<file path="src/rtl/rsi_pkg.sv">
// Shared types and constants for the RSI threshold detector.
// Holds the detector state encoding and the default threshold settings.
package rsi_pkg;

    typedef enum logic [1:0] {
        NEUTRAL    = 2'd0,
        OVERSOLD   = 2'd1,
        OVERBOUGHT = 2'd2
    } rsi_state_t;

    localparam int unsigned RSI_MAX        = 100;
    localparam int unsigned WIDTH_DEF      = 32;
    localparam int unsigned LOW_TH_DEF     = 30;
    localparam int unsigned HIGH_TH_DEF    = 70;
    localparam int unsigned HYST_DEF       = 2;
    localparam int unsigned CONFIRM_DEF    = 1;

endpackage

</file>
<file path="src/rtl/rsi_persist.sv">
// Saturating consecutive-condition counter.
// ok is high when the counter's next value reaches CONFIRM, so a flag can follow on the same edge.
module rsi_persist #(
    parameter int unsigned CONFIRM = 1
) (
    input  logic clk,
    input  logic rst_n,
    input  logic cond,
    output logic ok
);

    localparam int unsigned CW = (CONFIRM < 2) ? 1 : $clog2(CONFIRM + 1);
    localparam logic [CW-1:0] C_SAT = CW'(CONFIRM);

    logic [CW-1:0] r_cnt;
    logic [CW-1:0] w_cnt_next;

    always_comb begin
        w_cnt_next = '0;
        if (cond) begin
            w_cnt_next = (r_cnt == C_SAT) ? C_SAT : r_cnt + CW'(1);
        end
    end

    assign ok = (w_cnt_next == C_SAT);

    always_ff @(posedge clk) begin
        if (!rst_n) begin
            r_cnt <= '0;
        end else begin
            r_cnt <= w_cnt_next;
        end
    end

endmodule

</file>
<file path="src/rtl/rsi_signal.sv">
// RSI threshold detector: clamps the sample to 0..100, filters entry with
// persistence counters, applies exit hysteresis and drives registered buy/sell flags.
module rsi_signal
    import rsi_pkg::*;
#(
    parameter int unsigned WIDTH   = WIDTH_DEF,
    parameter int unsigned LOW_TH  = LOW_TH_DEF,
    parameter int unsigned HIGH_TH = HIGH_TH_DEF,
    parameter int unsigned HYST    = HYST_DEF,
    parameter int unsigned CONFIRM = CONFIRM_DEF
) (
    input  logic             clk,
    input  logic             rst_n,
    input  logic [WIDTH-1:0] RSI,
    output logic             out1,
    output logic             out2
);

    if (LOW_TH + HYST > HIGH_TH - HYST || HYST > HIGH_TH) begin : g_bad_band
        $error("rsi_signal: LOW_TH+HYST must not exceed HIGH_TH-HYST");
    end
    if (HIGH_TH > RSI_MAX) begin : g_bad_high
        $error("rsi_signal: HIGH_TH must not exceed 100");
    end
    if (CONFIRM < 1) begin : g_bad_confirm
        $error("rsi_signal: CONFIRM must be at least 1");
    end
    if (WIDTH < 7) begin : g_bad_width
        $error("rsi_signal: WIDTH must hold the value 100");
    end

    localparam logic [WIDTH-1:0] C_MAX      = WIDTH'(RSI_MAX);
    localparam logic [WIDTH-1:0] C_LOW      = WIDTH'(LOW_TH);
    localparam logic [WIDTH-1:0] C_HIGH     = WIDTH'(HIGH_TH);
    localparam logic [WIDTH-1:0] C_LOW_EXIT = WIDTH'(LOW_TH + HYST);
    localparam logic [WIDTH-1:0] C_HI_EXIT  = WIDTH'(HIGH_TH - HYST);

    logic [WIDTH-1:0] w_r;
    logic             w_lo_cond;
    logic             w_hi_cond;
    logic             w_lo_ok;
    logic             w_hi_ok;
    rsi_state_t       r_state;
    rsi_state_t       w_state_next;
    logic             r_out1;
    logic             r_out2;

    assign w_r       = (RSI > C_MAX) ? C_MAX : RSI;
    assign w_lo_cond = (w_r < C_LOW);
    assign w_hi_cond = (w_r > C_HIGH);

    rsi_persist #(.CONFIRM(CONFIRM)) u_persist_lo (
        .clk   (clk),
        .rst_n (rst_n),
        .cond  (w_lo_cond),
        .ok    (w_lo_ok)
    );

    rsi_persist #(.CONFIRM(CONFIRM)) u_persist_hi (
        .clk   (clk),
        .rst_n (rst_n),
        .cond  (w_hi_cond),
        .ok    (w_hi_ok)
    );

    always_comb begin
        w_state_next = r_state;
        case (r_state)
            NEUTRAL: begin
                if (w_lo_ok)      w_state_next = OVERSOLD;
                else if (w_hi_ok) w_state_next = OVERBOUGHT;
            end
            OVERSOLD: begin
                if (w_hi_ok)                 w_state_next = OVERBOUGHT;
                else if (w_r >= C_LOW_EXIT)  w_state_next = NEUTRAL;
            end
            OVERBOUGHT: begin
                if (w_lo_ok)                 w_state_next = OVERSOLD;
                else if (w_r <= C_HI_EXIT)   w_state_next = NEUTRAL;
            end
            default: w_state_next = NEUTRAL;
        endcase
    end

    // Flags are decoded from the next state and registered alongside it.
    always_ff @(posedge clk) begin
        if (!rst_n) begin
            r_state <= NEUTRAL;
            r_out1  <= 1'b0;
            r_out2  <= 1'b0;
        end else begin
            r_state <= w_state_next;
            r_out1  <= (w_state_next == OVERSOLD);
            r_out2  <= (w_state_next == OVERBOUGHT);
        end
    end

    assign out1 = r_out1;
    assign out2 = r_out2;

endmodule

</file>
<file path="config.mk">
export PLATFORM = ihp-sg13g2
export DESIGN_NAME = rsi_signal
export DESIGN_NICKNAME = d
export VERILOG_FILES = /design/src/rtl/rsi_pkg.sv /design/src/rtl/rsi_persist.sv /design/src/rtl/rsi_signal.sv
export SDC_FILE = /design/constraint.sdc
export NUM_CORES = 1
export LEC_CHECK = 0
export BUFFER_PORTS_ARGS = -buffer_cell sg13g2_buf_2
export CAP_MARGIN = 20
export CELL_PAD_IN_SITES_DETAIL_PLACEMENT = 1
export CELL_PAD_IN_SITES_GLOBAL_PLACEMENT = 1
export CORE_AREA = 20 20 83 86
export DETAILED_ROUTE_END_ITERATION = 8
export DIE_AREA = 0 0 103 106
export GPL_TIMING_DRIVEN = 0
export PLACE_DENSITY = 0.58
export SYNTH_ARGS = -nofsm -noshare
export SYNTH_HDL_FRONTEND = slang
export SYNTH_SLANG_ARGS = --single-unit
</file>
<file path="constraint.sdc">
create_clock -name clk -period 1.1 [get_ports clk]
set_clock_uncertainty 0.05 [all_clocks]
set_input_delay 0.22 -clock clk [delete_from_list [all_inputs] [get_ports clk]]
set_output_delay 0.22 -clock clk [all_outputs]
set_load 0.005 [all_outputs]
</file>
# [Word-level counts from Yosys, hierarchy flattened]
# Index checks and enable logic that the tools add are counted.
[op_classes] n_mux=12 add_sub_neg=2 reduce_logical=1 n_eq_ne=4 n_lt_le_gt_ge=5
[op_table] operator="greater-than comparator 32 x 7 -> 1 bit, second input constant" count=2
[op_table] operator="greater-or-equal comparator 32 x 6 -> 1 bit, second input constant" count=1
[op_table] operator="less-or-equal comparator 32 x 7 -> 1 bit, second input constant" count=1
[op_table] operator="less-than comparator 32 x 5 -> 1 bit, second input constant" count=1
[op_table] operator="two-way mux 32 bit" count=1
[op_table] operator="two-way mux 2 bit" count=6
[op_table] operator="one-hot mux 2 bit (3 select lines)" count=1
[op_table] operator="== test 2 x 1 -> 1 bit, second input constant" count=2
[op_table] operator="== test 2 bit, second input constant" count=2
[op_table] operator="two-way mux 1 bit" count=4
[op_table] operator="adder 1 bit, second input constant" count=2
[op_table] operator="logical NOT 2 bit" count=1
[word_totals] ff_bits=6 in_bits=34 elab_cells=29 output_inout_bits=2

# [Logic depth before layout (Yosys ltp)]
# Gate-level depths: netlist of the first run.
[logic_depth] ltp_word=8 ltp_mapped=4 mapped_depth_nobuf=4

# [Cells and area by module]
# From an unflattened synthesis of the first run, not the netlist that was laid out.
[hier_totals] hier_cells=37 area_unflattened_um2=446.3
[by_module_without_submodules] mod="rsi_signal" seq_area_each_um2=98.0 area_each_um2=431.8 cells_per_inst=35 instances=1
[by_module_without_submodules] mod="rsi_persist" seq_area_each_um2=0.0 area_each_um2=7.3 cells_per_inst=1 instances=2

# [Least setup slack after synthesis of the first run]
# OpenSTA, ideal clock, no wires.
[synth_path] path_kind="input port to flip-flop" from="in RSI[16]" to="reg r_state[0]" arrival_ns=0.636 path_stages=3 setup_slack_ns=0.275 path_cell_list="nor4_2 nand4_1 nor4_1"
[synth_between] elab_chain_len=7 word_cells_on_any_way=15
[synth_rtl] element="start, declared" line_no="rsi_signal.sv:14" source="input logic [WIDTH-1:0] RSI,"
[synth_rtl] element="greater-than comparator 32 x 7 -> 1 bit" line_no="rsi_signal.sv:48" source="assign w_r = (RSI > C_MAX) ? C_MAX : RSI;"
[synth_rtl] element="two-way mux 32 bit *" line_no="rsi_signal.sv:48"
[synth_rtl] element="greater-than comparator 32 x 7 -> 1 bit" line_no="rsi_signal.sv:50" source="assign w_hi_cond = (w_r > C_HIGH);"
[synth_rtl] element="two-way mux 1 bit" line_no="rsi_persist.sv:20" source="if (cond) begin"
[synth_rtl] element="two-way mux 2 bit" line_no="rsi_signal.sv:71" source="else if (w_hi_ok) w_state_next = OVERBOUGHT;"
[synth_rtl] element="two-way mux 2 bit" line_no="rsi_signal.sv:70" source="if (w_lo_ok) w_state_next = OVERSOLD;"
[synth_rtl] element="one-hot mux 2 bit (3 select lines) *" line_no="rsi_signal.sv:68" source="case (r_state)"
[synth_rtl] element="end signal, assigned" line_no="rsi_signal.sv:92" source="r_state <= w_state_next;"
[synth_rtl] element="end, declared" line_no="rsi_signal.sv:43" source="rsi_state_t r_state;"
# Every way passes the cells marked *; elsewhere a longest branch is shown, timed or not.
# A chain may end at the register's enable or synchronous reset.

# [Worst setup path after layout of the first run]
[layout_path] from="in RSI[29]" to="reg r_state[0]"
# The elaborated chain is that of the path after synthesis.

==> results of run 1 <==
[cell type report]
class | instances | area, um2
Inverter | 1 | 5.44
Tie cell | 2 | 14.5
Multi-Input combinational cell | 26 | 278
Timing Repair Buffer | 35 | 318
Sequential cell | 2 | 98.0
Fill cell | 312 | 3030
Clock buffer | 3 | 27.2
[routing by layer]
layer / routed length [um] / up-vias / track usage, %
Metal5: 0 / - / 0
Metal3: 1030 / 0 / 4.44
Metal1: - / 194 / -
Metal2: 836 / 132 / 5.93
Metal4: 0 / 0 / 0
[stage by stage]
stage               hold WS, ns  total power, mW
finish                    0.229            0.240
CTS                       0.229            0.243
global route              0.239            0.253
detailed placement        0.298            0.162
floorplan                 0.267            0.114
global placement          0.305            0.160
[final timing paths]
path                    from  slack (ns)  cells past startpoint         end
setup / recovery     RSI[29]        0.27                      4  r_state[0]
hold / removal        RSI[6]        0.23                      3  r_state[1]
setup reg to reg  r_state[1]        0.40                      3  r_state[1]
hold reg to reg   r_state[0]        0.30                      2  r_state[0]
[power by group through the flow]
stage	registers [mW]	logic (mW)	clock network (mW)
6_report	0.101	0.0594	0.0798
3_5_place_dp	0.102	0.0599	0
4_1_cts	0.101	0.0600	0.0821
5_1_grt	0.101	0.0650	0.0867
2_1_floorplan	0.102	0.0123	0
3_3_place_gp	0.102	0.0580	0
[cell families after synthesis]
group           Yosys count
buf+inv                   1
simple gates             20
compound gates            6
other cells               1
flops                     2
[worst max-delay path, stage by stage]
cell and delay [ns]:
buf_2 0.06, nor4_2 0.15, nand4_1 0.17, nor4_1 0.17
[Yosys cell counts, drive strengths merged]
cell type | instances | share of area (%)
a21oi | 2 | 4.7
nor2 | 3 | 5.6
nand3b | 1 | 3.3
nand3 | 3 | 7.0
tiehi | 1 | 1.9
o21ai | 4 | 9.3
nor4 | 6 | 25
dfrbpq | 2 | 25
nor2b | 1 | 2.3
inv | 1 | 1.4
nand4 | 2 | 5.6
nand2 | 2 | 3.7
nor3 | 2 | 4.7
==> flow_summary.yaml, run 1 <==
power_and_ir_drop:
  power.switching_mw: 0.0505
  peakVddDrop_mv: 0.598
  pwr-share-clk_pct: 33.2
  p_leak_nw: 185
  combinationalPowerShare_pct: 24.7
  switching_share_pct: 21.0
  seq_power_share_pct: 42.0
  cell_internal_pwr_mw: 0.190
  powerDensity_nw_per_um2: 325
finish:
  drive_gt1_share_pct: 59.4
  final_nets: 105
  finalNonFillerCells: 69
  final_core_util_pct: 19.6
  n_antenna_cell: 0
  layout-area-overhead-vs-synth_pct: 90.7
  mostFrequentLayoutCells: "38 x buf_2, 4 x o21ai_1"
  final_common_cell: "buf_2"
  largest_reg_flops: 2
  regMostFlops: "r_state"
  reg_top3: "r_state (2)"
  final_area_um2: 740
worst_setup_path:
  crit_required_ns: 1.04
  endpoint_kind: "flip-flop"
  critPathArrivalTime_ns: 0.77
  critical_path.max_fanout: 2
  cp-start-kind: "primary input"
  path_class: "in -> reg"
clock_tree:
  cts_setup_buffers: 0
  clkSinkCount: 2
  postCtsHoldBufs: 0
  cts_resized: 0
  cts-buffers-inserted: 3
  htreeDepth: 1
  path_clk_slew_ns: 0.02
  clk_latency_ns: 0.13
  clock-root-buffer: "buf_2"
  tritoncts: "done"
  cts_buffer_depth: 2
grt:
  grt_antenna_before_repair: 0
  grt_usage_pct: 2.54
  grt_max_degree: 5
  grt_pass1_vias: 384
  grt_pass1_wl_mm: 2.71
  grt-ovfl-total: 0
sta:
  slew_viol_final: 0
  slew_headroom_pct: 94.6
  drv_fanout: 0
  rsz0062_at_grt: "no"
  period_needed_ns: 0.832
  max_freq_ghz: 1.20
  setup_tns_ns: 0
  finalCritPeriodShare_pct: 75.6
  max_slew.worst_pin.slew_ns: 0.135
  finalWorstSetupSlack_ns: 0.268
  finalHoldViolCount: 0
  setup_viol: 0
floorplanning:
  ios: 36
  die_w_um: 103
  taps: 0
  dieArea_um2: 10900
  fp.coreArea_um2: 3770
  die_h_um: 106
  start_util_pct: 10.3
  row_count: 16
synthesis:
  synth-compound-area-share_pct: 14.0
  syn_inst: 30
  netlist_area_um2: 388
  synthXorXnorAreaFrac_pct: 0
  synth_cell_types: 14
  synth_simple_gate_area_share_pct: 57.5
  yosysSeqAreaShare_pct: 25.2
  avgSynthCellArea_um2: 12.9
  yosysWarnings: 1
  synth_comb_area_leader: "simple AND/OR/NAND/NOR gates"
  synthMuxAreaShare_pct: 0
  ys_ff_latch: 2
routing:
  vias: 326
  wirelength_mm: 1.87
  wl_per_cell_um: 27.1
  drc: 0
  ant_nets: 0
  viasPerCell: 4.72
  drt_iter0_drc: 13
  dr.pass1.iters: 3
job:
  drv_cap: 0
placement:
  place_ws_ns: 0.108
  placed_cells: 66
  routabilityCongestion: 0.579
  hpwl_mm: 1.74
  io_buffers: 35
  post_dp_cell_area_um2: 713
worst_hold_path:
  hold_path.class: "in -> reg"
run_status:
  status: "completed"
Power figures use the tool's default switching activity.
==> run 2: changes to the inputs <==
--- a/config.mk
+++ b/config.mk
@@ -5,6 +5,7 @@
 export SDC_FILE = /design/constraint.sdc
 export NUM_CORES = 1
 export LEC_CHECK = 0
+export ABC_AREA = 1
 export BUFFER_PORTS_ARGS = -buffer_cell sg13g2_buf_2
 export CAP_MARGIN = 20
 export CELL_PAD_IN_SITES_DETAIL_PLACEMENT = 1
@@ -13,7 +14,7 @@
 export DETAILED_ROUTE_END_ITERATION = 8
 export DIE_AREA = 0 0 103 106
 export GPL_TIMING_DRIVEN = 0
-export PLACE_DENSITY = 0.58
+export PLACE_DENSITY = 0.66
 export SYNTH_ARGS = -nofsm -noshare
 export SYNTH_HDL_FRONTEND = slang
 export SYNTH_SLANG_ARGS = --single-unit
==> constraint.sdc (replaced) <==
create_clock -name clk -period 0.8 [get_ports clk]
set_clock_uncertainty 0.05 [all_clocks]
set_input_delay 0.16 -clock clk [delete_from_list [all_inputs] [get_ports clk]]
set_output_delay 0.16 -clock clk [all_outputs]
set_load 0.005 [all_outputs]
==> run 2 against run 1 <==
The run now ends with negative setup slack unresolved. Area after synthesis increased by 55%. Critical path depth increased by 7. Worst hold slack got worse by 0.075 ns. Power increased by 59%. Core utilization increased by 9.9 points. Worst setup slack got worse by 0.40 ns. Design area increased by 50%. Critical endpoint unchanged. Largest cell class unchanged.
==> flow_summary.yaml, run 2 <==
run_status:
  status: "finished with violations"
  violations: "negative setup slack"
finish:
  regMostFlops: "r_state"
  n_antenna_cell: 0
  largest_reg_flops: 2
  final_common_cell: "buf_2"
  final_area_um2: 1110
  nFillCells: 297
  layout-area-overhead-vs-synth_pct: 85.5
  reg_top3: "r_state (2)"
  mostFrequentLayoutCells: "31 x buf_2, 13 x nor2_2, 10 x nand2_2"
  final_core_util_pct: 29.5
  drive_gt1_share_pct: 64.3
  final_nets: 134
  finalNonFillerCells: 98
synthesis:
  synth.most_common_cell: "nor2_2"
  netlist.area_leader.share_pct: 21.8
  syn_inst: 58
  avgSynthCellArea_um2: 10.4
  ys_ff_latch: 2
  netlist_area_um2: 601
  yosysWarnings: 1
  synth_area_leader_cell: "nor2_2"
  synth_common_cells: "12 x nor2_2, 9 x nand2_2, 7 x inv_1, 7 x nor2_1, 6 x nand2_1"
  yosysSeqAreaShare_pct: 16.3
  synth_cell_types: 15
  synth_flop_cell: "dfrbpq_1"
  netlist_top_cells_area: "nor2_2 22%, dfrbpq_1 16%, nand2_2 16%"
routing:
  dr.pass1.iters: 4
  vias: 433
  viasPerCell: 4.42
  drc: 0
  drt_iter0_drc: 8
  ant_nets: 0
  wirelength_mm: 2.12
  wl_per_cell_um: 21.6
worst_setup_path:
  worstPathCellList: "buf_8 > nor2_2 > nand2_2 > nor2_2 > nand2_2 > nor2_2 > buf_1 > nand2_2 > inv_2 > nand3_1 > a21oi_1"
  cp-start-kind: "primary input"
  rrSetupSlack_ns: 0.14
  endpoint_kind: "flip-flop"
  max_stage_delay_ns: 0.11
  critical_path.max_fanout: 5
  slowest_stage: "nor2_2"
  critPathArrivalTime_ns: 0.88
  crit_required_ns: 0.75
  path_class: "in -> reg"
grt:
  grt_antenna_before_repair: 0
  grt_max_degree: 6
  grt_pass1_wl_mm: 3.24
  grt_usage_pct: 2.82
  grt_pass1_vias: 495
  grt-ovfl-total: 0
job:
  drv_cap: 0
floorplanning:
  fp.coreArea_um2: 3770
  row_count: 16
  taps: 0
  start_util_pct: 15.9
  ios: 36
  die_w_um: 103
  die_h_um: 106
  dieArea_um2: 10900
sta:
  finalHoldViolCount: 0
  finalWorstSetupSlack_ns: -0.136
  max_slew.worst_pin.slew_ns: 0.137
  setup_tns_ns: -0.246
  holdWs_ns: 0.154
  max_freq_ghz: 1.07
  drv_fanout: 0
  finalCritPeriodShare_pct: 117
  rsz0062_at_grt: "yes"
  setup_viol: 2
  slew_viol_final: 0
  period_needed_ns: 0.936
  slew_headroom_pct: 94.6
placement:
  place_ws_ns: -0.250
  hpwl_mm: 1.96
  post_dp_cell_area_um2: 925
  placed_cells: 94
  io_buffers: 35
  routabilityCongestion: 0.535
power_and_ir_drop:
  peakVddDrop_mv: 1.79
  combinationalPowerShare_pct: 36.3
  power.switching_mw: 0.0748
  cell_internal_pwr_mw: 0.306
  p_leak_nw: 166
  switching_share_pct: 19.6
  seq_power_share_pct: 36.7
  pwr-share-clk_pct: 27.0
  p_total_mw: 0.381
  powerDensity_nw_per_um2: 342
worst_hold_path:
  hold_path.class: "in -> reg"
clock_tree:
  clk_latency_ns: 0.12
  tritoncts: "done"
  clkSinkCount: 2
  clock-root-buffer: "buf_2"
  path_clk_slew_ns: 0.02
  cts_buffer_depth: 2
  postCtsHoldBufs: 0
  cts-buffers-inserted: 3
  htreeDepth: 1
run 2: cell count changes after synthesis, sizes merged, moves of 2 or more:
cell and change:
inv +6, nand4 -2, nand2 +13, nor4 -6, nor2 +16, o21ai -2, nor2b +3
run 2: power groups by stage:
stage          combinational [mW]  clock (mW)  sequential (mW)
2_1_floorplan              0.0365           0            0.141
3_3_place_gp                0.101           0            0.141
3_5_place_dp                0.106           0            0.141
4_1_cts                     0.131       0.105            0.140
5_1_grt                     0.151       0.110            0.140
6_report                    0.138       0.103            0.140
run 2: kinds of logic after synthesis:
group                  synth area share, %
AO/OA/AOI/OAI                         4.53
other                                 1.21
flip-flops                            16.3
AND/OR/NAND/NOR                       71.6
buffers and inverters                 6.34
run 2: final timing paths:
kind                            cells past startpoint          to        from
worst max-delay path                               11  r_state[0]     RSI[13]
worst min-delay path                                3  r_state[0]       rst_n
worst max register to register                      6  r_state[1]  r_state[0]
worst min register to register                      2  r_state[0]  r_state[0]
run 2: worst max-delay path, delay by kind of cell:
kind                   cells  cell delay (ns)
and+or+nand+nor            7             0.47
AOI/OAI and AO/OA          1             0.07
buffers and inverters      3             0.19
run 2: layer usage:
layer	global-route usage, %	wire, um
Metal2	9.10	1450
Metal3	3.13	654
Metal4	0	11
Metal5	0	0
run 2: cell type report:
type                            instances  area [um2]  area share [%]
Clock buffer                            3        27.2            2.44
Tie cell                                2        14.5            1.30
Multi-Input combinational cell         48         464            41.7
Sequential cell                         2        98.0            8.79
Timing Repair Buffer                   36         470            42.2
Inverter                                7        39.9            3.58
run 2: what timing repair did:
item	CTS	global route
pin swaps	2	1
setup buffers	0	1
resized for setup	7	5
endpoints found under the setup margin	2	2
==> run 3: changes to the inputs <==
--- a/config.mk
+++ b/config.mk
@@ -6,15 +6,15 @@
 export NUM_CORES = 1
 export LEC_CHECK = 0
 export ABC_AREA = 1
-export BUFFER_PORTS_ARGS = -buffer_cell sg13g2_buf_2
 export CAP_MARGIN = 20
 export CELL_PAD_IN_SITES_DETAIL_PLACEMENT = 1
 export CELL_PAD_IN_SITES_GLOBAL_PLACEMENT = 1
 export CORE_AREA = 20 20 83 86
 export DETAILED_ROUTE_END_ITERATION = 8
 export DIE_AREA = 0 0 103 106
+export DONT_BUFFER_PORTS = 1
 export GPL_TIMING_DRIVEN = 0
-export PLACE_DENSITY = 0.66
+export PLACE_DENSITY_LB_ADDON = 0.1
 export SYNTH_ARGS = -nofsm -noshare
 export SYNTH_HDL_FRONTEND = slang
 export SYNTH_SLANG_ARGS = --single-unit
==> run 3 against run 2 <==
The flow still finishes with violations (negative setup slack). Die area unchanged. Global-route usage down 0.65 points. Routed wire length is 20% lower. Worst hold slack worse by 0.067 ns. Flip-flop and latch count unchanged. Via count is 29% lower. Worst setup slack better by 0.088 ns. Cell count shrank 37%. Count of clock-buffer cells in the layout stayed put. Fmax rose by 10%. Largest cell class is now multi-input combinational cells. Highest routed layer is now Metal3.
==> flow_summary.yaml, run 3 (same netlist as run 2, synthesis figures left out) <==
run_status:
  status: "finished with violations"
  violations: "negative setup slack"
sta:
  slew_viol_final: 0
  setup_viol: 2
  finalCritPeriodShare_pct: 106
  finalWorstSetupSlack_ns: -0.0474
  max_slew.worst_pin.slew_ns: 0.134
  slew_headroom_pct: 94.7
  max_freq_ghz: 1.18
  rsz0062_at_grt: "yes"
  period_needed_ns: 0.847
  finalHoldViolCount: 0
  drv_fanout: 0
grt:
  grt_usage_pct: 2.18
  grt_pass1_vias: 368
  grt_antenna_before_repair: 0
  grt-ovfl-total: 0
  grt_max_degree: 6
  grt_pass1_wl_mm: 2.37
worst_setup_path:
  reg2reg_to: "r_state[1]"
  path_common_cell: "nor2_2"
  crit_path_start: "RSI[31]"
  crit_family: "simple AND/OR/NAND/NOR gates"
  critPathArrivalTime_ns: 0.81
  crit_required_ns: 0.76
  cp_num_buf_inv: 0
  worstSetupEndpoint: "r_state[1]"
  endpoint_kind: "flip-flop"
  worstPathCellList: "nor2_2 > nand2_2 > nor2_2 > nand2_2 > nor2_2 > nand3_1 > nor2_1 > nor2_1 > nor2b_1 > nor2b_1"
  slowest_stage: "nor2_2"
  path_class: "in -> reg"
  cp-start-kind: "primary input"
  worst-path-stages: 10
  rr_worst_depth: 6
  critical_path.max_fanout: 5
  r2r_start: "r_state[0]"
  max_stage_delay_ns: 0.12
  rrSetupSlack_ns: 0.13
placement:
  placed_cells: 59
  io_buffers: 0
  routabilityCongestion: 0.522
  hpwl_mm: 1.59
floorplanning:
  row_count: 16
  die_w_um: 103
  fp.coreArea_um2: 3770
  start_util_pct: 15.9
  taps: 0
  dieArea_um2: 10900
  die_h_um: 106
  ios: 36
finish:
  reg_top3: "r_state (2)"
  layout-area-overhead-vs-synth_pct: 6.95
  n_antenna_cell: 0
  drive_gt1_share_pct: 43.5
  final_nets: 98
  mostFrequentLayoutCells: "13 x nor2_2, 10 x nand2_2, 7 x inv_1"
  final_core_util_pct: 17.0
  finalNonFillerCells: 62
  final_common_cell: "nor2_2"
  largest_reg_flops: 2
  nFillCells: 310
  regMostFlops: "r_state"
power_and_ir_drop:
  p_leak_nw: 189
  peakVddDrop_mv: 1.20
  p_total_mw: 0.287
  powerDensity_nw_per_um2: 447
worst_hold_path:
  hold_path.class: "in -> reg"
routing:
  ant_nets: 0
  dr.pass1.iters: 2
  wirelength_mm: 1.70
  wl_per_cell_um: 27.3
  wl_metal4_um: 0
  metal2Wirelength_um: 864
  metal3_wirelength_um: 831
  drc: 0
  drt_iter0_drc: 14
  viasPerCell: 4.95
  vias: 307
clock_tree:
  cts-buffers-inserted: 3
  path_clk_slew_ns: 0.02
  clock-root-buffer: "buf_2"
  tritoncts: "done"
  cts_setup_buffers: 0
  cts_buffer_depth: 2
  htreeDepth: 1
  postCtsHoldBufs: 0
  clkSinkCount: 2
  clk_latency_ns: 0.13
job:
  drv_cap: 0
[run 3: routing by layer]
| metal | track usage (%) | share of wire, % |
|---|---|---|
| Metal4 | 0 | 0 |
| Metal5 | 0 | 0 |
| Metal3 | 3.95 | 49 |
| Metal2 | 4.87 | 51 |
[run 3: power breakdown]
part,total [mW],switching (mW),internal (mW)
sequential,0.141,0.00152,0.139
clock,0.105,0.0321,0.0725
combinational,0.0416,0.0211,0.0205
[run 3: layout make-up]
cell class,instances,area [um2],area share [%]
clock buffer,3,27.2,4.24
inverter,7,38.1,5.93
multi-input combinational,48,464,72.3
sequential,2,98.0,15.3
tie,2,14.5,2.26
[run 3: per-stage QoR]
stage	TNS [ns]	hold WS, ns	cell area [um2]	setup slack [ns]
floorplan	-0.123	0.201	608	-0.0785
global placement	-0.357	0.225	608	-0.188
detailed placement	-0.345	0.227	608	-0.175
CTS	-0.0740	0.0884	635	-0.0387
global route	-0.184	0.0861	642	-0.0942
finish	-0.0615	0.0869	642	-0.0474
[run 3: worst min-delay path by stage]
stage | from | endpoint | slack (ns) | depth (start not counted)
after global placement | rst_n | r_state[0] | 0.23 | 2
after floorplan | rst_n | r_state[0] | 0.20 | 2
final | rst_n | r_state[0] | 0.09 | 2
after CTS | rst_n | r_state[0] | 0.09 | 2
after detailed placement | rst_n | r_state[0] | 0.23 | 2
after global routing | rst_n | r_state[0] | 0.09 | 2
[run 3: what timing repair did]
| item | 4_1_cts | 5_1_grt |
|---|---|---|
| endpoints found under the setup margin | 2 | 2 |
| hold endpoints to repair | 0 | 0 |
| gates cloned | 0 | 0 |
| pin swaps | 1 | 7 |
| resized for setup | 0 | 2 |
